The PDK used here is ASAP7 with modified .lib files: the timing, capacitance and power values were changed, while the .lef, .gds and wire RC files are unchanged. All results below are for the modified .lib, and differ from what the original PDK gives.

<file path="src/rtl/smc_bridge_pkg.sv">
// Shared definitions for the SMC AHB-lite to APB bridge: FSM states,
// AHB transfer/response codes and the register window geometry.
package smc_bridge_pkg;

    typedef enum logic [2:0] {
        ST_IDLE,
        ST_SETUP,
        ST_ACCESS,
        ST_ERR1,
        ST_ERR2
    } state_t;

    localparam logic [1:0] HTRANS_IDLE   = 2'b00;
    localparam logic [1:0] HTRANS_BUSY   = 2'b01;
    localparam logic [1:0] HTRANS_NONSEQ = 2'b10;
    localparam logic [1:0] HTRANS_SEQ    = 2'b11;

    localparam logic [1:0] HRESP_OKAY  = 2'b00;
    localparam logic [1:0] HRESP_ERROR = 2'b01;

    localparam logic [2:0] HSIZE_WORD = 3'b010;

    // Window: haddr[PADDR_W +: WIN_HI_BITS] must be zero; offsets live below PADDR_W.
    localparam int PADDR_W         = 5;
    localparam int WIN_HI_BITS_DEF = 7;

endpackage

</file>
<file path="src/rtl/smc_ahb_apb_bridge.sv">
// AHB-lite slave to APB master bridge for the SMC register block.
// Legal word accesses inside the 32-byte window take SETUP+ACCESS; others get a two-cycle ERROR.
module smc_ahb_apb_bridge
    import smc_bridge_pkg::*;
#(
    parameter int WIN_HI_BITS = WIN_HI_BITS_DEF
) (
    input  logic                pclk,
    input  logic                preset,
    input  logic                hsel,
    input  logic [1:0]          htrans,
    input  logic                hwrite,
    input  logic [2:0]          hsize,
    input  logic [31:0]         haddr,
    input  logic [31:0]         hwdata,
    input  logic                hready_in,
    output logic                hready_out,
    output logic [1:0]          hresp,
    output logic [31:0]         hrdata,
    output logic                psel,
    output logic                penable,
    output logic                pwrite,
    output logic [PADDR_W-1:0]  paddr,
    output logic [31:0]         pwdata,
    input  logic [31:0]         prdata
);

    state_t state;
    logic   active;
    logic   accept;
    logic   legal;
    logic   unused_haddr;

    assign unused_haddr = ^haddr;

    assign active = (htrans == HTRANS_NONSEQ) || (htrans == HTRANS_SEQ);
    assign accept = hsel && active && hready_in && hready_out;
    assign legal  = (haddr[PADDR_W +: WIN_HI_BITS] == '0) && (hsize == HSIZE_WORD);

    // paddr/pwrite only load on a legal accept, so an address phase overlapping
    // ACCESS cannot disturb the transfer in flight, and errors leave them untouched.
    always_ff @(posedge pclk or posedge preset) begin
        if (preset) begin
            state  <= ST_IDLE;
            paddr  <= '0;
            pwrite <= 1'b0;
        end else begin
            case (state)
                ST_SETUP: state <= ST_ACCESS;
                ST_ERR1:  state <= ST_ERR2;
                default: begin
                    if (accept) begin
                        if (legal) begin
                            state  <= ST_SETUP;
                            paddr  <= haddr[PADDR_W-1:0];
                            pwrite <= hwrite;
                        end else begin
                            state <= ST_ERR1;
                        end
                    end else begin
                        state <= ST_IDLE;
                    end
                end
            endcase
        end
    end

    always_comb begin
        hready_out = 1'b1;
        hresp      = HRESP_OKAY;
        hrdata     = '0;
        psel       = 1'b0;
        penable    = 1'b0;
        pwdata     = '0;
        case (state)
            ST_SETUP: begin
                psel       = 1'b1;
                hready_out = 1'b0;
                pwdata     = hwdata;
            end
            ST_ACCESS: begin
                psel    = 1'b1;
                penable = 1'b1;
                pwdata  = hwdata;
                hrdata  = prdata;
            end
            ST_ERR1: begin
                hready_out = 1'b0;
                hresp      = HRESP_ERROR;
            end
            ST_ERR2: hresp = HRESP_ERROR;
            default: ;
        endcase
    end

endmodule

</file>
<file path="config.mk">
export PLATFORM = asap7
export DESIGN_NAME = smc_ahb_apb_bridge
export DESIGN_NICKNAME = d
export VERILOG_FILES = /design/src/rtl/smc_bridge_pkg.sv /design/src/rtl/smc_ahb_apb_bridge.sv
export SDC_FILE = /design/constraint.sdc
export NUM_CORES = 1
export LEC_CHECK = 0
export BUFFER_PORTS_ARGS = -buffer_cell BUFx2_ASAP7_75t_R
export CAP_MARGIN = 20
export CORE_UTILIZATION = 31
export CORNER = TC
export DETAILED_ROUTE_END_ITERATION = 8
export PLACE_DENSITY = 0.93
export SYNTH_ARGS = -nofsm -noshare
export SYNTH_HDL_FRONTEND = slang
export SYNTH_SLANG_ARGS = --single-unit
export TC_NLDM_LIB_FILES = /design/modified/asap7sc7p5t_AO_RVT_TT_nldm_211120.lib /design/modified/asap7sc7p5t_INVBUF_RVT_TT_nldm_220122.lib /design/modified/asap7sc7p5t_OA_RVT_TT_nldm_211120.lib /design/modified/asap7sc7p5t_SIMPLE_RVT_TT_nldm_211120.lib /design/modified/asap7sc7p5t_SEQ_RVT_TT_nldm_220123.lib
</file>
<file path="constraint.sdc">
# times in ps, capacitances in fF
create_clock -name pclk -period 330 [get_ports pclk]
set_clock_uncertainty 15 [all_clocks]
set_input_delay 49.5 -clock pclk [delete_from_list [all_inputs] [get_ports pclk]]
set_output_delay 49.5 -clock pclk [all_outputs]
set_load 2 [all_outputs]
</file>
<file path="asap7_excerpts/config.mk">
# Excerpt of asap7/config.mk
# A value set with ?= is a default, which the design's own settings replace.
export DONT_USE_CELLS          = *x1p*_ASAP7* *xp*_ASAP7*
export DONT_USE_CELLS          += SDF* ICG*
export IO_PLACER_H             ?= M4
export IO_PLACER_V             ?= M5
export MIN_ROUTING_LAYER       ?= M2
export MIN_CLK_ROUTING_LAYER   ?= M4
export MAX_ROUTING_LAYER       ?= M7
</file>
<file path="asap7_excerpts/tech.lef">
# Excerpt of asap7/lef/asap7_tech_1x_201209.lef
LAYER M2
  TYPE ROUTING ;
  DIRECTION HORIZONTAL ;
  WIDTH 0.018 ;
  PITCH 0.045 0.036 ;
END M2
LAYER M3
  TYPE ROUTING ;
  DIRECTION VERTICAL ;
  PITCH 0.036 ;
  WIDTH 0.018 ;
END M3
LAYER M4
  TYPE ROUTING ;
  DIRECTION HORIZONTAL ;
  PITCH 0.048 ;
  WIDTH 0.024 ;
END M4
LAYER M5
  TYPE ROUTING ;
  DIRECTION VERTICAL ;
  PITCH 0.048 ;
  WIDTH 0.024 ;
END M5
LAYER M6
  TYPE ROUTING ;
  DIRECTION HORIZONTAL ;
  PITCH 0.064 ;
  WIDTH 0.032 ;
END M6
LAYER M7
  TYPE ROUTING ;
  DIRECTION VERTICAL ;
  PITCH 0.064 ;
  WIDTH 0.032 ;
  TYPE ROUTING ;
  DIRECTION VERTICAL ;
END M7
# Excerpt of asap7/lef/asap7sc7p5t_28_R_1x_220121a.lef
SITE asap7sc7p5t
  CLASS CORE ;
  SIZE 0.054 BY 0.270 ;
END asap7sc7p5t
</file>
<file path="asap7_excerpts/setRC.tcl">
# Excerpt of asap7/setRC.tcl
# Resistance in kohm and capacitance in fF, per um of wire. Final timing uses extracted values instead.
set_layer_rc -layer M2 -resistance 4.62311E-02 -capacitance 1.84542E-01
set_layer_rc -layer M3 -resistance 3.63251E-02 -capacitance 1.53955E-01
set_layer_rc -layer M4 -resistance 2.03083E-02 -capacitance 1.89434E-01
set_layer_rc -layer M5 -resistance 1.93005E-02 -capacitance 1.71593E-01
set_layer_rc -layer M6 -resistance 1.18619E-02 -capacitance 1.76146E-01
set_layer_rc -layer M7 -resistance 1.25311E-02 -capacitance 1.47030E-01
set_wire_rc -signal -resistance 3.23151E-02 -capacitance 1.73323E-01
set_wire_rc -clock -resistance 5.13971E-02 -capacitance 1.44549E-01
</file>
<file path="asap7_excerpts/modified/cells.lib">
/* modified .lib: these are not the original PDK's values */
/* Excerpt of the modified library that the flow read. Cells: for some kinds of gate, the type with
   the most instances after synthesis of the first run. Some cells of the worst setup path after
   synthesis of the first run are included. Delay tables are given for some arcs of that path, cut
   to the rows and columns near its slews and loads. Further tables are examples, with their first
   few index points only. Units and nominal conditions, the same in each file, are given once.
   Everything else is left out. */
/* /design/modified/asap7sc7p5t_AO_RVT_TT_nldm_211120.lib (modified) */
library (asap7sc7p5t_AO_RVT_TT_nldm_211120) {
  delay_model : table_lookup;
  capacitive_load_unit (1,ff);
  leakage_power_unit : "1pW";
  time_unit : "1ps";
  voltage_unit : "1V";
  nom_voltage : 0.7;
  lu_table_template (delay_template_7x7_x1) {
    variable_1 : input_net_transition;
    variable_2 : total_output_net_capacitance;
  }
  cell (AO32x1_ASAP7_75t_R) {
    area : 0.11664;
    leakage_power () {
      value : 107.053;
    }
    pin (Y) {
      direction : output;
      function : "(A1 * A2 * A3) + (B1 * B2)";
      timing () {
        related_pin : "A1";
        timing_sense : positive_unate;
        timing_type : combinational;
        cell_rise (delay_template_7x7_x1) {
          index_1 ("5, 10");
          index_2 ("0.72, 1.44, 2.88");
          values ( \
            "20.3372, 23.7102, 29.62", \
            "21.5258, 24.9481, 30.8556" \
          );
        }
      }
    }
    pin (A1) {
      direction : input;
      capacitance : 0.356703;
    }
    pin (A2) {
      direction : input;
      capacitance : 0.295979;
    }
    pin (A3) {
      direction : input;
      capacitance : 0.330382;
    }
    pin (B1) {
      direction : input;
      capacitance : 0.314566;
    }
    pin (B2) {
      direction : input;
      capacitance : 0.284804;
    }
  }
}
/* /design/modified/asap7sc7p5t_INVBUF_RVT_TT_nldm_220122.lib (modified) */
library (asap7sc7p5t_INVBUF_RVT_TT_nldm_211120) {
  lu_table_template (delay_template_7x7_x1) {
    variable_1 : input_net_transition;
    variable_2 : total_output_net_capacitance;
  }
  power_lut_template (power_template_7x7_x1) {
    variable_1 : input_transition_time;
    variable_2 : total_output_net_capacitance;
  }
  cell (BUFx2_ASAP7_75t_R) {
    area : 0.0729;
    leakage_power () {
      value : 107.777;
    }
    pin (Y) {
      direction : output;
      function : "A";
      internal_power () {
        related_pin : "A";
        rise_power (power_template_7x7_x1) {
          index_1 ("5, 10, 20");
          index_2 ("1.44, 2.88, 5.76");
          values ( \
            "0.269379, 0.282261, 0.293894", \
            "0.263729, 0.275542, 0.288715", \
            "0.25197, 0.25951, 0.267969" \
          );
        }
      }
    }
    pin (A) {
      direction : input;
      capacitance : 0.390024;
    }
  }
  cell (BUFx6f_ASAP7_75t_R) {
    area : 0.1458;
    pin (Y) {
      direction : output;
      function : "A";
      timing () {
        related_pin : "A";
        timing_sense : positive_unate;
        timing_type : combinational;
        cell_fall (delay_template_7x7_x1) {
          index_1 ("5, 10, 20, 40");
          index_2 ("2.88, 5.76");
          values ( \
            "25.2107, 28.7858", \
            "28.1204, 31.6986", \
            "33.804, 37.3315", \
            "43.3652, 47.0677" \
          );
        }
      }
    }
    pin (A) {
      direction : input;
      capacitance : 0.878095;
    }
  }
  cell (INVx1_ASAP7_75t_R) {
    area : 0.04374;
    leakage_power () {
      value : 30.6953;
    }
    pin (Y) {
      direction : output;
      function : "!A";
      timing () {
        related_pin : "A";
        timing_sense : negative_unate;
        timing_type : combinational;
        cell_rise (delay_template_7x7_x1) {
          index_1 ("5, 10");
          index_2 ("0.72, 1.44, 2.88");
          values ( \
            "11.0514, 15.746, 24.9208", \
            "13.919, 18.5854, 27.7006" \
          );
        }
      }
    }
    pin (A) {
      direction : input;
      capacitance : 0.576533;
    }
  }
}
/* /design/modified/asap7sc7p5t_OA_RVT_TT_nldm_211120.lib (modified) */
library (asap7sc7p5t_OA_RVT_TT_nldm_211120) {
  lu_table_template (delay_template_7x7_x1) {
    variable_1 : input_net_transition;
    variable_2 : total_output_net_capacitance;
  }
  cell (OA21x2_ASAP7_75t_R) {
    area : 0.10206;
    pin (Y) {
      direction : output;
      function : "(A1 * B) + (A2 * B)";
      timing () {
        related_pin : "A2";
        timing_sense : positive_unate;
        timing_type : combinational;
        cell_fall (delay_template_7x7_x1) {
          index_1 ("10, 20, 40");
          index_2 ("1.44, 2.88");
          values ( \
            "31.8933, 36.2932", \
            "35.8945, 40.2928", \
            "43.5381, 47.9618" \
          );
        }
      }
    }
    pin (A1) {
      direction : input;
      capacitance : 0.404919;
    }
    pin (A2) {
      direction : input;
      capacitance : 0.42697;
    }
    pin (B) {
      direction : input;
      capacitance : 0.418037;
    }
  }
  cell (OAI21x1_ASAP7_75t_R) {
    area : 0.11664;
    leakage_power () {
      value : 102.262;
    }
    pin (Y) {
      direction : output;
      function : "(!A1 * !A2) + (!B)";
    }
    pin (A1) {
      direction : input;
      capacitance : 0.812052;
    }
    pin (A2) {
      direction : input;
      capacitance : 0.695323;
    }
    pin (B) {
      direction : input;
      capacitance : 0.913004;
    }
  }
}
/* /design/modified/asap7sc7p5t_SIMPLE_RVT_TT_nldm_211120.lib (modified) */
library (asap7sc7p5t_SIMPLE_RVT_TT_nldm_211120) {
  lu_table_template (delay_template_7x7_x1) {
    variable_1 : input_net_transition;
    variable_2 : total_output_net_capacitance;
  }
  power_lut_template (power_template_7x7_x1) {
    variable_1 : input_transition_time;
    variable_2 : total_output_net_capacitance;
  }
  cell (AND3x1_ASAP7_75t_R) {
    area : 0.08748;
    leakage_power () {
      value : 55.418;
    }
    pin (Y) {
      direction : output;
      function : "(A * B * C)";
      timing () {
        related_pin : "A";
        timing_sense : positive_unate;
        timing_type : combinational;
        cell_rise (delay_template_7x7_x1) {
          index_1 ("5, 10");
          index_2 ("0.72, 1.44");
          values ( \
            "20.1509, 23.6308", \
            "21.3431, 24.8664" \
          );
        }
      }
      internal_power () {
        related_pin : "C";
        rise_power (power_template_7x7_x1) {
          index_1 ("5, 10");
          index_2 ("0.72, 1.44");
          values ( \
            "0.106726, 0.111382", \
            "0.103217, 0.107659" \
          );
        }
      }
    }
    pin (A) {
      direction : input;
      capacitance : 0.460009;
    }
    pin (B) {
      direction : input;
      capacitance : 0.431352;
    }
    pin (C) {
      direction : input;
      capacitance : 0.430786;
    }
  }
  cell (NAND3x1_ASAP7_75t_R) {
    area : 0.16038;
    leakage_power () {
      value : 73.7012;
    }
    pin (Y) {
      direction : output;
      function : "(!A) + (!B) + (!C)";
      timing () {
        related_pin : "A";
        timing_sense : negative_unate;
        timing_type : combinational;
        cell_rise (delay_template_7x7_x1) {
          index_1 ("5, 10, 20");
          index_2 ("0.72, 1.44");
          values ( \
            "8.94209, 11.879", \
            "10.4496, 13.4034", \
            "13.5362, 16.5984" \
          );
        }
      }
    }
    pin (A) {
      direction : input;
      capacitance : 1.25477;
    }
    pin (B) {
      direction : input;
      capacitance : 1.22252;
    }
    pin (C) {
      direction : input;
      capacitance : 1.17176;
    }
  }
  cell (OR2x6_ASAP7_75t_R) {
    area : 0.17496;
    pin (Y) {
      direction : output;
      function : "(A) + (B)";
      timing () {
        related_pin : "B";
        timing_sense : positive_unate;
        timing_type : combinational;
        cell_fall (delay_template_7x7_x1) {
          index_1 ("10, 20");
          index_2 ("2.88, 5.76, 11.52");
          values ( \
            "39.3134, 43.4362, 50.038", \
            "43.1153, 47.2371, 53.8552" \
          );
        }
      }
    }
    pin (A) {
      direction : input;
      capacitance : 0.874414;
    }
    pin (B) {
      direction : input;
      capacitance : 0.862511;
    }
  }
  cell (OR4x1_ASAP7_75t_R) {
    area : 0.10206;
    leakage_power () {
      value : 58.6258;
    }
    pin (Y) {
      direction : output;
      function : "(A) + (B) + (C) + (D)";
      timing () {
        related_pin : "D";
        timing_sense : positive_unate;
        timing_type : combinational;
        cell_fall (delay_template_7x7_x1) {
          index_1 ("5, 10, 20, 40");
          index_2 ("0.72, 1.44");
          values ( \
            "53.1773, 59.08", \
            "54.6427, 60.5271", \
            "57.346, 63.2607", \
            "62.2937, 68.1912" \
          );
        }
      }
    }
    pin (A) {
      direction : input;
      capacitance : 0.51271;
    }
    pin (B) {
      direction : input;
      capacitance : 0.474595;
    }
    pin (C) {
      direction : input;
      capacitance : 0.471088;
    }
    pin (D) {
      direction : input;
      capacitance : 0.48782;
    }
  }
  cell (TIEHIx1_ASAP7_75t_R) {
    area : 0.04374;
    leakage_power () {
      value : 0.47349;
    }
    pin (H) {
      direction : output;
      function : "1";
    }
  }
  cell (XOR2x2_ASAP7_75t_R) {
    area : 0.16038;
    leakage_power () {
      value : 193.829;
    }
    pin (Y) {
      direction : output;
      function : "(A * !B) + (!A * B)";
      timing () {
        related_pin : "A";
        timing_sense : positive_unate;
        timing_type : combinational;
        when : "!B";
        cell_rise (delay_template_7x7_x1) {
          index_1 ("5, 10");
          index_2 ("1.44, 2.88");
          values ( \
            "30.0125, 35.1025", \
            "31.5842, 36.6707" \
          );
        }
      }
    }
    pin (A) {
      direction : input;
      capacitance : 0.782711;
    }
    pin (B) {
      direction : input;
      capacitance : 0.826226;
    }
  }
}
/* /design/modified/asap7sc7p5t_SEQ_RVT_TT_nldm_220123.lib (modified) */
library (asap7sc7p5t_SEQ_RVT_TT_nldm_220123) {
  lu_table_template (delay_template_7x7) {
    variable_1 : input_net_transition;
    variable_2 : total_output_net_capacitance;
  }
  power_lut_template (passive_power_template_7x1) {
    variable_1 : input_transition_time;
  }
  cell (DFFASRHQNx1_ASAP7_75t_R) {
    area : 0.37908;
    leakage_power () {
      value : 132.735;
    }
    pin (QN) {
      direction : output;
      function : "IQN";
      timing () {
        related_pin : "CLK";
        timing_sense : non_unate;
        timing_type : rising_edge;
        cell_rise (delay_template_7x7) {
          index_1 ("5, 10, 20");
          index_2 ("0.72, 1.44");
          values ( \
            "59.4918, 65.5082", \
            "61.4924, 67.5069", \
            "65.3847, 71.4192" \
          );
        }
      }
    }
    pin (CLK) {
      direction : input;
      capacitance : 0.384206;
      internal_power () {
        when : "(!D * !RESETN * !SETN * !QN)";
        rise_power (passive_power_template_7x1) {
          index_1 ("5, 10, 20");
          values ( \
            "0.256333, 0.253544, 0.248859" \
          );
        }
      }
    }
    pin (D) {
      direction : input;
      capacitance : 0.466194;
    }
    pin (RESETN) {
      direction : input;
      capacitance : 0.614026;
    }
    pin (SETN) {
      direction : input;
      capacitance : 0.895944;
    }
    ff (IQN,IQNN) {
      clear : "!SETN";
      clocked_on : "CLK";
      next_state : "!D";
      preset : "!RESETN";
    }
  }
}
</file>
# results with the modified .lib
# ---- Use of the excerpt's cells after synthesis of the first run
# lib_cell count total_area_um2
set synth_cells_by_type {}
lappend synth_cells_by_type {AND3x1 34 2.974}
lappend synth_cells_by_type {BUFx2 13 0.948}
lappend synth_cells_by_type {INVx1 11 0.481}
lappend synth_cells_by_type {DFFASRHQNx1 9 3.412}
lappend synth_cells_by_type {BUFx6f 7 1.021}
lappend synth_cells_by_type {OAI21x1 7 0.816}
lappend synth_cells_by_type {OA21x2 6 0.612}
lappend synth_cells_by_type {OR4x1 3 0.306}
lappend synth_cells_by_type {OR2x6 1 0.175}
lappend synth_cells_by_type {NAND3x1 1 0.160}
lappend synth_cells_by_type {XOR2x2 1 0.160}
lappend synth_cells_by_type {AO32x1 1 0.117}
lappend synth_cells_by_type {TIEHIx1 1 0.044}
lappend synth_cells_by_type {{other types (6)} 38 3.455}
lappend synth_cells_by_type {total 133 14.682}

# ---- Worst setup path after synthesis of the first run, arc by arc
# OpenSTA, ideal clock, no wires.
dict set report synth_path_start {
  path_kind {in2reg}
  input_arrival_ps 49.5
}
# lib_cell pins edges in_slew_ps load_fF cell_delay_ps
set synth_path_arcs {}
lappend synth_path_arcs {OR4x1 {D to Y} {fall to fall} 0.0 0.49 49.8}
lappend synth_path_arcs {OR4x1 {D to Y} {fall to fall} 17.9 0.88 58.1}
lappend synth_path_arcs {BUFx6f {A to Y} {fall to fall} 22.0 5.31 37.8}
lappend synth_path_arcs {OR2x6 {B to Y} {fall to fall} 17.4 2.56 41.7}
lappend synth_path_arcs {OA21x2 {A2 to Y} {fall to fall} 15.9 0.88 32.5}
lappend synth_path_arcs {BUFx6f {A to Y} {fall to fall} 12.0 0.46 26.3}
dict set report synth_path_end {
  arrival_time_ps 295.6
  required_time_ps 305.3
  setup_slack_ps 9.7
}

# results with the modified .lib
==> flow_summary_export.csv, run 1 <==
group,metric,value,unit
run_status,status,"finished, violations left",
run_status,violations,"negative setup slack",
hold_path,hp-class,"in2async",
detailed_routing,wl,626,um
sta,hold_ws,0.04020,ps
sta,hold_violations,0,
placed_design,place_area,26.36,um^2
floorplanning,rows,25,
detailed_routing,vias_per_cell,5.634,
global_routing,grt.m3_usage,17.39,%
yosys,synth-seq-area-share,23.24,%
cells_and_area,n_fill_cell,223,
sta,setup_tns,-2305,ps
floorplanning,initial_core_util,31.97,%
global_routing,grt_util_m2,16.42,%
pwr,irDropWorstVdd,1.015,mV
cells_and_area,fin_nets,396,
pwr,p_per_area,5239,nW/um^2
critical_path,critPathLaunchType,"register",
cells_and_area,instances_no_fill,339,
yosys,syn_avg_cell_area,0.1104,um^2
detailed_routing,drt-pass1-iter-count,2,
cells_and_area,final_core_util,67.46,%
yosys,synth_largest_area_cell,"DFFASRHQNx1",
yosys,synth_top_area_share,23.24,%
global_routing,grt_util_m4,4.334,%
detailed_routing,drt_drc_violations_left,0,
global_routing,busiest_layer,"M3",
detailed_routing,ant_nets,0,
cells_and_area,antennaDiodeCount,0,
sta,period_needed,371.0,ps
sta,max_freq,2695,MHz
critical_path,cp.required,266,ps
yosys,ys_types,19,
critical_path,end_kind,"primary output",
sta,rsz0062_at_grt,"true",
critical_path,path_class,"reg2out",
clock_tree,root_buffer,"BUFx2",
placed_design,portBuffers,158,
placed_design,place_inst,332,
placed_design,dpl.hpwl,472.2,um
clock_tree,cts_hold_buffers,0,
sta,drv_slew,0,
floorplanning,core-area,45.93,um^2
sta,slew_headroom,67.80,%
clock_tree,cts_inserted_buffers,3,
sta,max_slew.worst_pin.slew,103.1,ps
yosys,ys_ff_latch,9,
detailed_routing,initialDrtViolationCount,30,
placed_design,gp_congestion,0.5447,
global_routing,grt_pass1_vias,1861,
yosys,synthTopCellsByArea,"DFFASRHQNx1 (23%), AND3x1 (20%), AND2x2 (20%), BUFx6f (7.0%), BUFx2 (6.5%)",
clock_tree,cts_buffer_depth,2,
critical_path,slowest_stage,"DFFASRHQNx1",
clock_tree,path_clk_slew,26,ps
placed_design,pre_cts_ws,3.660,ps
yosys,synth_warnings,1,
pwr,p_leak,28.18,nW
floorplanning,die_h,8.881,um
clock_tree,h-tree-depth,1,
critical_path,critical-path-max-stage-delay,93,ps
clock_tree,clk_latency,60,ps
clock_tree,cts_sinks,9,
clock_tree,cts_tree,"done",
sta,layout_setup_ws,-40.99,ps
pwr,power,162.3,uW
global_routing,grt_max_degree,34,
floorplanning,die_w,8.881,um
sta,setup_viol,67,
detailed_routing,vias,1910,
cells_and_area,drive_above_1_share,73.01,%
global_routing,gr-total-overflow,0,
cells_and_area,stdcell_area,30.98,um^2
sta,fin_crit_sh,112.4,%
critical_path,worstPathCellList,"INVx2 > AND3x1 > BUFx12f > AND2x2 > BUFx4f",
yosys,synth_cells,133,
floorplanning,die-area,78.87,um^2
flow_run,max-cap-violations,0,
global_routing,grt_pass1_wl,894,um
critical_path,cp_data_arrival_time,306,ps
cells_and_area,syn2layout_area_growth,111.0,%
floorplanning,ios,181,
global_routing,grt_usage,8.903,%
critical_path,worstPathMaxFanout,33,
detailed_routing,wl_per_cell,1.847,um
yosys,synthesis.area,14.68,um^2
==> logic make-up after synthesis <==
family / Yosys count / share of synthesized area (%)
flip-flops: 9 / 23.24
other: 2 / 0.5958
buffers and inverters: 32 / 18.47
AO/OA/AOI/OAI: 15 / 11.12
AND/OR/NAND/NOR: 74 / 45.48
XOR/XNOR: 1 / 1.092
==> final timing paths <==
check,depth (start not counted),slack [ps],startpoint,to
max,5,-41,state[1]$_DFF_PP0_,hrdata[6]
min,2,0.04,preset,state[2]$_DFF_PP0_
max reg2reg,4,12,state[2]$_DFF_PP0_,pwrite$_DFFE_PP0P_
min reg2reg,2,68,paddr[2]$_DFFE_PP0P_,paddr[2]$_DFFE_PP0P_
max in group asynchronous,2,274,preset,paddr[0]$_DFFE_PP0P_
min in group pclk,2,6,haddr[3],paddr[3]$_DFFE_PP0P_
==> metal layers <==
| layer | wire [um] | vias to the layer above | part of all wire [%] |
|---|---|---|---|
| M1 | - | 726 | - |
| M2 | 192 | 886 | 31 |
| M3 | 259 | 214 | 41 |
| M4 | 97 | 84 | 15 |
| M5 | 76 | 0 | 12 |
| M6 | 0 | 0 | 0 |
| M7 | 0 | - | 0 |
==> registers in the layout (all words and copies together) (netlist names) <==
name and cells:
paddr 5, pwrite 1, state 3
==> final cells by class <==
cell class	instances	area, um^2	area share, %
flip-flops and latches	9	3.412	11.01
clock buffers	4	0.2916	0.9412
inverters	11	0.4957	1.600
multi-input cells	91	8.631	27.86
tie cells	10	0.4374	1.412
repair buffers	164	16.26	52.47
well taps	50	1.458	4.706
==> report_power, final <==
| group | total [mW] | internal [mW] | switching, mW |
|---|---|---|---|
| combinational | 0.109 | 0.0787 | 0.0301 |
| sequential | 0.0253 | 0.0246 | 0.000732 |
| clock | 0.0281 | 0.0187 | 0.00939 |
==> Yosys cell counts (all sizes together) <==
| library cell | n |
|---|---|
| AND2 | 33 |
| AND3 | 34 |
| AO21 | 1 |
| AO32 | 1 |
| BUF | 21 |
| DFFASRHQN | 9 |
| INV | 11 |
| NAND2 | 1 |
| NAND3 | 1 |
| OA21 | 6 |
| OAI21 | 7 |
| OR2 | 1 |
| OR3 | 1 |
| OR4 | 3 |
| TIEHI | 1 |
| TIELO | 1 |
| XOR2 | 1 |
==> what timing repair did <==
action	CTS	global route
gates resized for setup	134	1
setup endpoints to repair	67	68
setup buffers	1	0
gates cloned	1	1
pin swaps	1	0
==> cells in the final DEF, fill, tap and decap left out, types with 2 or more instances in the layout <==
cell | Yosys | routed
INVx1 | 11 | 10
AND3x1 | 34 | 34
OR4x1 | 3 | 3
TIEHIx1 | 1 | 9
AND2x2 | 33 | 33
OAI21x1 | 7 | 7
OA21x2 | 6 | 6
BUFx4f | 0 | 32
XOR2x2 | 1 | 2
BUFx2 | 13 | 97
DFFASRHQNx1 | 9 | 9
BUFx6f | 7 | 37
==> critical path, delay by kind of cell (launching register included) <==
| kind | cells | cell delay, ps |
|---|---|---|
| buffers and inverters | 3 | 95 |
| DFF | 1 | 93 |
| and+or+nand+nor | 2 | 55 |
(Power assumes the default switching activity.)
==> inputs of run 2 (changes only) <==
--- a/config.mk
+++ b/config.mk
@@ -7,10 +7,12 @@
 export LEC_CHECK = 0
 export BUFFER_PORTS_ARGS = -buffer_cell BUFx2_ASAP7_75t_R
 export CAP_MARGIN = 20
-export CORE_UTILIZATION = 31
+export CELL_PAD_IN_SITES_DETAIL_PLACEMENT = 1
+export CELL_PAD_IN_SITES_GLOBAL_PLACEMENT = 2
+export CORE_UTILIZATION = 13
 export CORNER = TC
 export DETAILED_ROUTE_END_ITERATION = 8
-export PLACE_DENSITY = 0.93
+export PLACE_DENSITY = 0.9
 export SYNTH_ARGS = -nofsm -noshare
 export SYNTH_HDL_FRONTEND = slang
 export SYNTH_SLANG_ARGS = --single-unit
# results with the modified .lib
==> run 2 against run 1 <==
  * The run still ends with negative setup slack unresolved
  * First-iteration DRC count decreased by 3.3%
  * Fmax decreased by 1.9%
  * Worst hold slack improved by 6.7 ps
  * Register-to-register slack improved by 8 ps
  * Combinational power about the same
  * Count of clock-buffer cells in the layout unchanged
  * Clock power decreased by 3%
  * Die area increased by 100%
  * Largest power group unchanged
  * Sequential cell count unchanged
==> flow_summary_export.csv, run 2 (synthesis gave the netlist of run 1 again) <==
group,metric,value,unit
global_routing,grt_pass1_wl,1.021,mm
critical_path,critical-path-max-stage-delay,84,ps
clock_tree,clk_latency,59,ps
detailed_routing,wl_per_cell,1.788,um
placed_design,pre_cts_ws,-13.07,ps
clock_tree,cts_inserted_buffers,3,
floorplanning,rows,39,
sta,slew_headroom,69.30,%
global_routing,grt_usage,4.936,%
detailed_routing,wl,674,um
detailed_routing,m3_length,315,um
critical_path,crit_end,"pwdata[5]",
sta,max_slew.worst_pin.slew,98.25,ps
flow_run,max-cap-violations,0,
run_status,violations,"negative setup slack",
cells_and_area,seq_area,3.412,um^2
critical_path,path_depth,4,
cells_and_area,top_regs,"paddr: 5 flops, state: 3 flops, pwrite: 1 flops",
clock_tree,cts_buffer_depth,2,
sta,period_needed,378.4,ps
clock_tree,cts_sinks,9,
cells_and_area,antennaDiodeCount,0,
critical_path,r2r-end,"paddr[0]$_DFFE_PP0P_",
placed_design,gp_congestion,0.5333,
critical_path,slowest_stage,"DFFASRHQNx1",
cells_and_area,largest_reg_flops,5,
critical_path,path_class,"reg2out",
clock_tree,cts_tree,"done",
global_routing,gr-total-overflow,0,
detailed_routing,vias,1927,
clock_tree,h-tree-depth,1,
critical_path,cp.required,266,ps
cells_and_area,final_cell_mix,"BUFx2 (128), BUFx6f (46), AND2x2 (33), AND3x1 (33)",
critical_path,worstPathMaxFanout,8,
detailed_routing,dr_wl_m4,81,um
floorplanning,initial_core_util,13.17,%
sta,setup_viol,68,
pwr,p_per_area,5094,nW/um^2
critical_path,critPathTopFamily,"flip-flops",
critical_path,critPathLaunchType,"register",
detailed_routing,drt-pass1-iter-count,2,
detailed_routing,vias_per_cell,5.111,
sta,hold_violations,0,
critical_path,r2r_cells,7,
sta,layout_setup_ws,-48.37,ps
cells_and_area,drive_above_1_share,73.91,%
run_status,status,"finished, violations left",
detailed_routing,initialDrtViolationCount,29,
critical_path,cp_common_cell,"BUFx6f",
global_routing,grt_max_degree,35,
sta,drv_slew,0,
cells_and_area,n_fill_cell,673,
sta,rsz0062_at_grt,"true",
sta,fin_crit_sh,114.7,%
critical_path,cp_num_buf_inv,2,
cells_and_area,syn2layout_area_growth,119.1,%
cells_and_area,final_core_util,28.86,%
critical_path,startpoint,"state[1]$_DFF_PP0_",
critical_path,worstPathCellList,"BUFx6f > XOR2x2 > AND3x1 > BUFx6f",
floorplanning,die_w,12.63,um
clock_tree,root_buffer,"BUFx2",
pwr,p_leak,27.75,nW
cells_and_area,multi_input_area,9.185,um^2
critical_path,r2r_slack,20,ps
detailed_routing,ant_nets,0,
floorplanning,die_h,12.63,um
detailed_routing,drt_drc_violations_left,0,
hold_path,hp-class,"in2reg",
cells_and_area,fin_nets,406,
floorplanning,die-area,159.4,um^2
clock_tree,path_clk_slew,24,ps
cells_and_area,mostFrequentLayoutCell,"BUFx2",
placed_design,portBuffers,158,
floorplanning,core-area,111.5,um^2
global_routing,grt_pass1_vias,2034,
critical_path,cp_data_arrival_time,314,ps
floorplanning,ios,181,
sta,max_freq,2643,MHz
cells_and_area,top_register,"paddr",
detailed_routing,wl_m2,214,um
pwr,irDropWorstVdd,1.034,mV
placed_design,dpl.hpwl,547.9,um
critical_path,reg2reg_from,"state[0]$_DFF_PP0_",
critical_path,end_kind,"primary output",
## run 2: repair_timing
item / 4_1_cts / 5_1_grt
cloned: 7 / 0
setup endpoints to repair: 68 / 72
hold buffers: 0 / 1
endpoints found under the hold margin: 0 / 5
setup buffers: 3 / 1
pin swaps: 5 / 4
gates resized for setup: 86 / 3
## run 2: worst min-delay path by stage
stage | start | to | slack (ps) | cells after the start
5_1_grt | haddr[4] | paddr[4]$_DFFE_PP0P_ | 2 | 2
4_1_cts | preset | paddr[2]$_DFFE_PP0P_ | 0.7 | 2
6_report | haddr[1] | paddr[1]$_DFFE_PP0P_ | 7 | 2
3_3_place_gp | paddr[0]$_DFFE_PP0P_ | paddr[0]$_DFFE_PP0P_ | 69 | 2
3_5_place_dp | paddr[3]$_DFFE_PP0P_ | paddr[3]$_DFFE_PP0P_ | 68 | 2
2_1_floorplan | preset | paddr[0]$_DFFE_PP0P_ | 35 | 1
## run 2: area by class of cell
| type | instances | share of cell area (%) |
|---|---|---|
| well taps | 78 | 7.072 |
| clock buffers | 4 | 0.9066 |
| repair buffers | 171 | 49.77 |
| flip-flops and latches | 9 | 10.61 |
| multi-input cells | 94 | 28.56 |
| inverters | 11 | 1.723 |
| tie cells | 10 | 1.360 |
## run 2: power by group
part	internal, mW	switching [mW]
registers	0.0246	0.000536
logic	0.0803	0.0311
clock network	0.0187	0.00864
## run 2: through the flow
step | hold WS (ps) | total power [mW] | std cells | TNS, ps | cell area, um^2
floorplan | 34.76 | 0.06255 | 141 | 0 | 15.03
global placement | 68.57 | 0.1080 | 361 | -77.37 | 27.32
detailed placement | 67.90 | 0.1087 | 361 | -76.69 | 27.32
CTS | 0.6716 | 0.1637 | 375 | -2636 | 31.87
global route | 1.940 | 0.1694 | 377 | -3464 | 32.16
finish | 6.737 | 0.1638 | 377 | -2415 | 32.16
## run 2: metal layers
| metal | global-route usage (%) | vias up | share of wire, % |
|---|---|---|---|
| M7 | 0 | - | 0 |
| M6 | 0 | 0 | 0 |
| M5 | 2.650 | 0 | 9.2 |
| M4 | 3.009 | 92 | 12 |
| M3 | 10.06 | 179 | 47 |
| M2 | 8.522 | 910 | 32 |
| M1 | - | 746 | - |
==> inputs of run 3 (changes only) <==
--- a/config.mk
+++ b/config.mk
@@ -5,14 +5,14 @@
 export SDC_FILE = /design/constraint.sdc
 export NUM_CORES = 1
 export LEC_CHECK = 0
-export BUFFER_PORTS_ARGS = -buffer_cell BUFx2_ASAP7_75t_R
 export CAP_MARGIN = 20
 export CELL_PAD_IN_SITES_DETAIL_PLACEMENT = 1
 export CELL_PAD_IN_SITES_GLOBAL_PLACEMENT = 2
-export CORE_UTILIZATION = 13
+export CORE_UTILIZATION = 27
 export CORNER = TC
 export DETAILED_ROUTE_END_ITERATION = 8
-export PLACE_DENSITY = 0.9
+export DONT_BUFFER_PORTS = 1
+export PLACE_DENSITY = 0.91
 export SYNTH_ARGS = -nofsm -noshare
 export SYNTH_HDL_FRONTEND = slang
 export SYNTH_SLANG_ARGS = --single-unit
# results with the modified .lib
==> run 3 against run 2 <==
  * The run still ends with negative setup slack unresolved
  * Worst hold slack worse by 1.6 ps
  * Wire length down 32%
  * Largest power group unchanged
  * Combinational power fell by 61%
  * Register-to-register slack better by 18 ps
  * Non-clock buffer count fell by 153
  * Fmax up 10%
  * Critical endpoint is now pwdata[23]
  * Largest cell class is now multi-input gates
==> flow_summary_export.csv, run 3 (synthesis gave the netlist of run 1 again) <==
group,metric,value,unit
sta,max_freq,2918,MHz
global_routing,gr-total-overflow,0,
detailed_routing,ant_nets,0,
cells_and_area,drive_above_1_share,44.83,%
sta,max_slew.worst_pin.slew,90.91,ps
cells_and_area,seq_area,3.412,um^2
placed_design,place_inst,178,
detailed_routing,drt-pass1-iter-count,3,
global_routing,grt_pass1_wl,653,um
cells_and_area,fin_nets,252,
cells_and_area,stdcell_area,17.36,um^2
placed_design,place_area,14.96,um^2
detailed_routing,wl_m2,142,um
critical_path,critical-path-max-stage-delay,75,ps
sta,period_needed,342.8,ps
critical_path,slowest_stage,"DFFASRHQNx1",
floorplanning,die_w,9.374,um
floorplanning,rows,27,
cells_and_area,syn2layout_area_growth,18.27,%
critical_path,r2r-end,"paddr[1]$_DFFE_PP0P_",
critical_path,end_kind,"primary output",
floorplanning,initial_core_util,27.42,%
sta,slew_headroom,71.59,%
placed_design,pre_cts_ws,15.50,ps
cells_and_area,antennaDiodeCount,0,
placed_design,gp_congestion,0.5218,
critical_path,startpoint,"state[1]$_DFF_PP0_",
global_routing,grt_max_degree,34,
critical_path,critPathTopFamily,"flip-flops",
detailed_routing,vias_per_cell,6.432,
clock_tree,cts_buffer_depth,2,
critical_path,worstPathMaxFanout,9,
sta,rsz0062_at_grt,"true",
sta,hold_violations,0,
pwr,p_per_area,5533,nW/um^2
global_routing,grt_pass1_vias,1354,
detailed_routing,drt_drc_violations_left,0,
critical_path,reg2reg_from,"state[0]$_DFF_PP0_",
critical_path,crit_end,"pwdata[23]",
detailed_routing,dr_wl_m4,82,um
critical_path,path_class,"reg2out",
run_status,status,"finished, violations left",
sta,setup_viol,33,
clock_tree,clk_latency,60,ps
critical_path,path_depth,3,
cells_and_area,n_fill_cell,322,
cells_and_area,instances_no_fill,199,
pwr,power,96.09,uW
critical_path,worstPathCellList,"BUFx6f > XOR2x2 > AND3x1",
clock_tree,cts_tree,"done",
clock_tree,cts_sinks,9,
sta,layout_setup_ws,-12.76,ps
cells_and_area,top_register,"paddr",
detailed_routing,m3_length,163,um
critical_path,r2r_cells,4,
critical_path,cp.required,266,ps
global_routing,grt_usage,5.861,%
cells_and_area,top_regs,"paddr: 5 flops, state: 3 flops, pwrite: 1 flops",
cells_and_area,final_cell_mix,"AND2x2 (33), AND3x1 (33), BUFx2 (13)",
cells_and_area,multi_input_area,9.113,um^2
clock_tree,path_clk_slew,26,ps
detailed_routing,wl_per_cell,2.286,um
critical_path,critPathLaunchType,"register",
sta,drv_slew,0,
placed_design,portBuffers,0,
pwr,irDropWorstVdd,0.8949,mV
cells_and_area,largest_reg_flops,5,
clock_tree,cts_inserted_buffers,3,
flow_run,max-cap-violations,0,
run_status,violations,"negative setup slack",
pwr,p_leak,10.64,nW
placed_design,dpl.hpwl,370.4,um
detailed_routing,initialDrtViolationCount,39,
clock_tree,root_buffer,"BUFx2",
critical_path,cp_data_arrival_time,278,ps
critical_path,r2r_slack,38,ps
floorplanning,ios,181,
detailed_routing,vias,1280,
clock_tree,h-tree-depth,1,
hold_path,hp-class,"in2reg",
floorplanning,core-area,53.54,um^2
detailed_routing,wl,455,um
sta,fin_crit_sh,103.9,%
critical_path,cp_num_buf_inv,1,
floorplanning,die-area,87.87,um^2
floorplanning,die_h,9.374,um
run 3: report_power, final:
part           leakage (nW)  internal, mW  total, mW  switching (mW)
Sequential            0.780        0.0246     0.0251        0.000518
Combinational          9.64        0.0214     0.0431          0.0217
Clock                 0.216        0.0187     0.0279         0.00920
run 3: how the worst min path moves through the flow:
stage,startpoint,to,cells past startpoint
2_1_floorplan,preset,paddr[0]$_DFFE_PP0P_,1
4_1_cts,haddr[4],paddr[4]$_DFFE_PP0P_,2
6_report,haddr[4],paddr[4]$_DFFE_PP0P_,2
5_1_grt,haddr[4],paddr[4]$_DFFE_PP0P_,2
3_3_place_gp,preset,state[1]$_DFF_PP0_,1
3_5_place_dp,preset,pwrite$_DFFE_PP0P_,1
run 3: metal layers:
| metal | global-route usage [%] | vias to the layer above | part of all wire, % |
|---|---|---|---|
| M5 | 4.463 | 0 | 15 |
| M1 | - | 435 | - |
| M2 | 10.92 | 584 | 31 |
| M4 | 3.987 | 87 | 18 |
| M3 | 9.913 | 174 | 36 |
| M6 | 0 | 0 | 0 |
| M7 | 0 | - | 0 |
run 3: repair_timing:
action,CTS,global route
pin swaps,1,2
resized for setup,4,0
setup buffers,4,0
cloned,4,0
endpoints found under the setup margin,67,35
hold buffers,9,0
endpoints found under the hold margin,15,0
run 3: layout make-up:
| cell class | count | area share (%) |
|---|---|---|
| Multi-Input combinational cell | 93 | 52.48 |
| Sequential cell | 9 | 19.65 |
| Timing Repair Buffer | 18 | 11.75 |
| Tap cell | 54 | 9.068 |
| Inverter | 11 | 2.855 |
| Tie cell | 10 | 2.519 |
| Clock buffer | 4 | 1.679 |
run 3: through the flow:
stage | hold slack (ps) | TNS (ps) | util (%)
final | 5.135 | -385.8 | 32.43
after CTS | 3.998 | -515.9 | 32.43
after global placement | 41.42 | 0 | 27.94
after floorplan | 34.76 | 0 | -
after global routing | 1.215 | -825.2 | 32.43
after detailed placement | 41.53 | 0 | 27.94
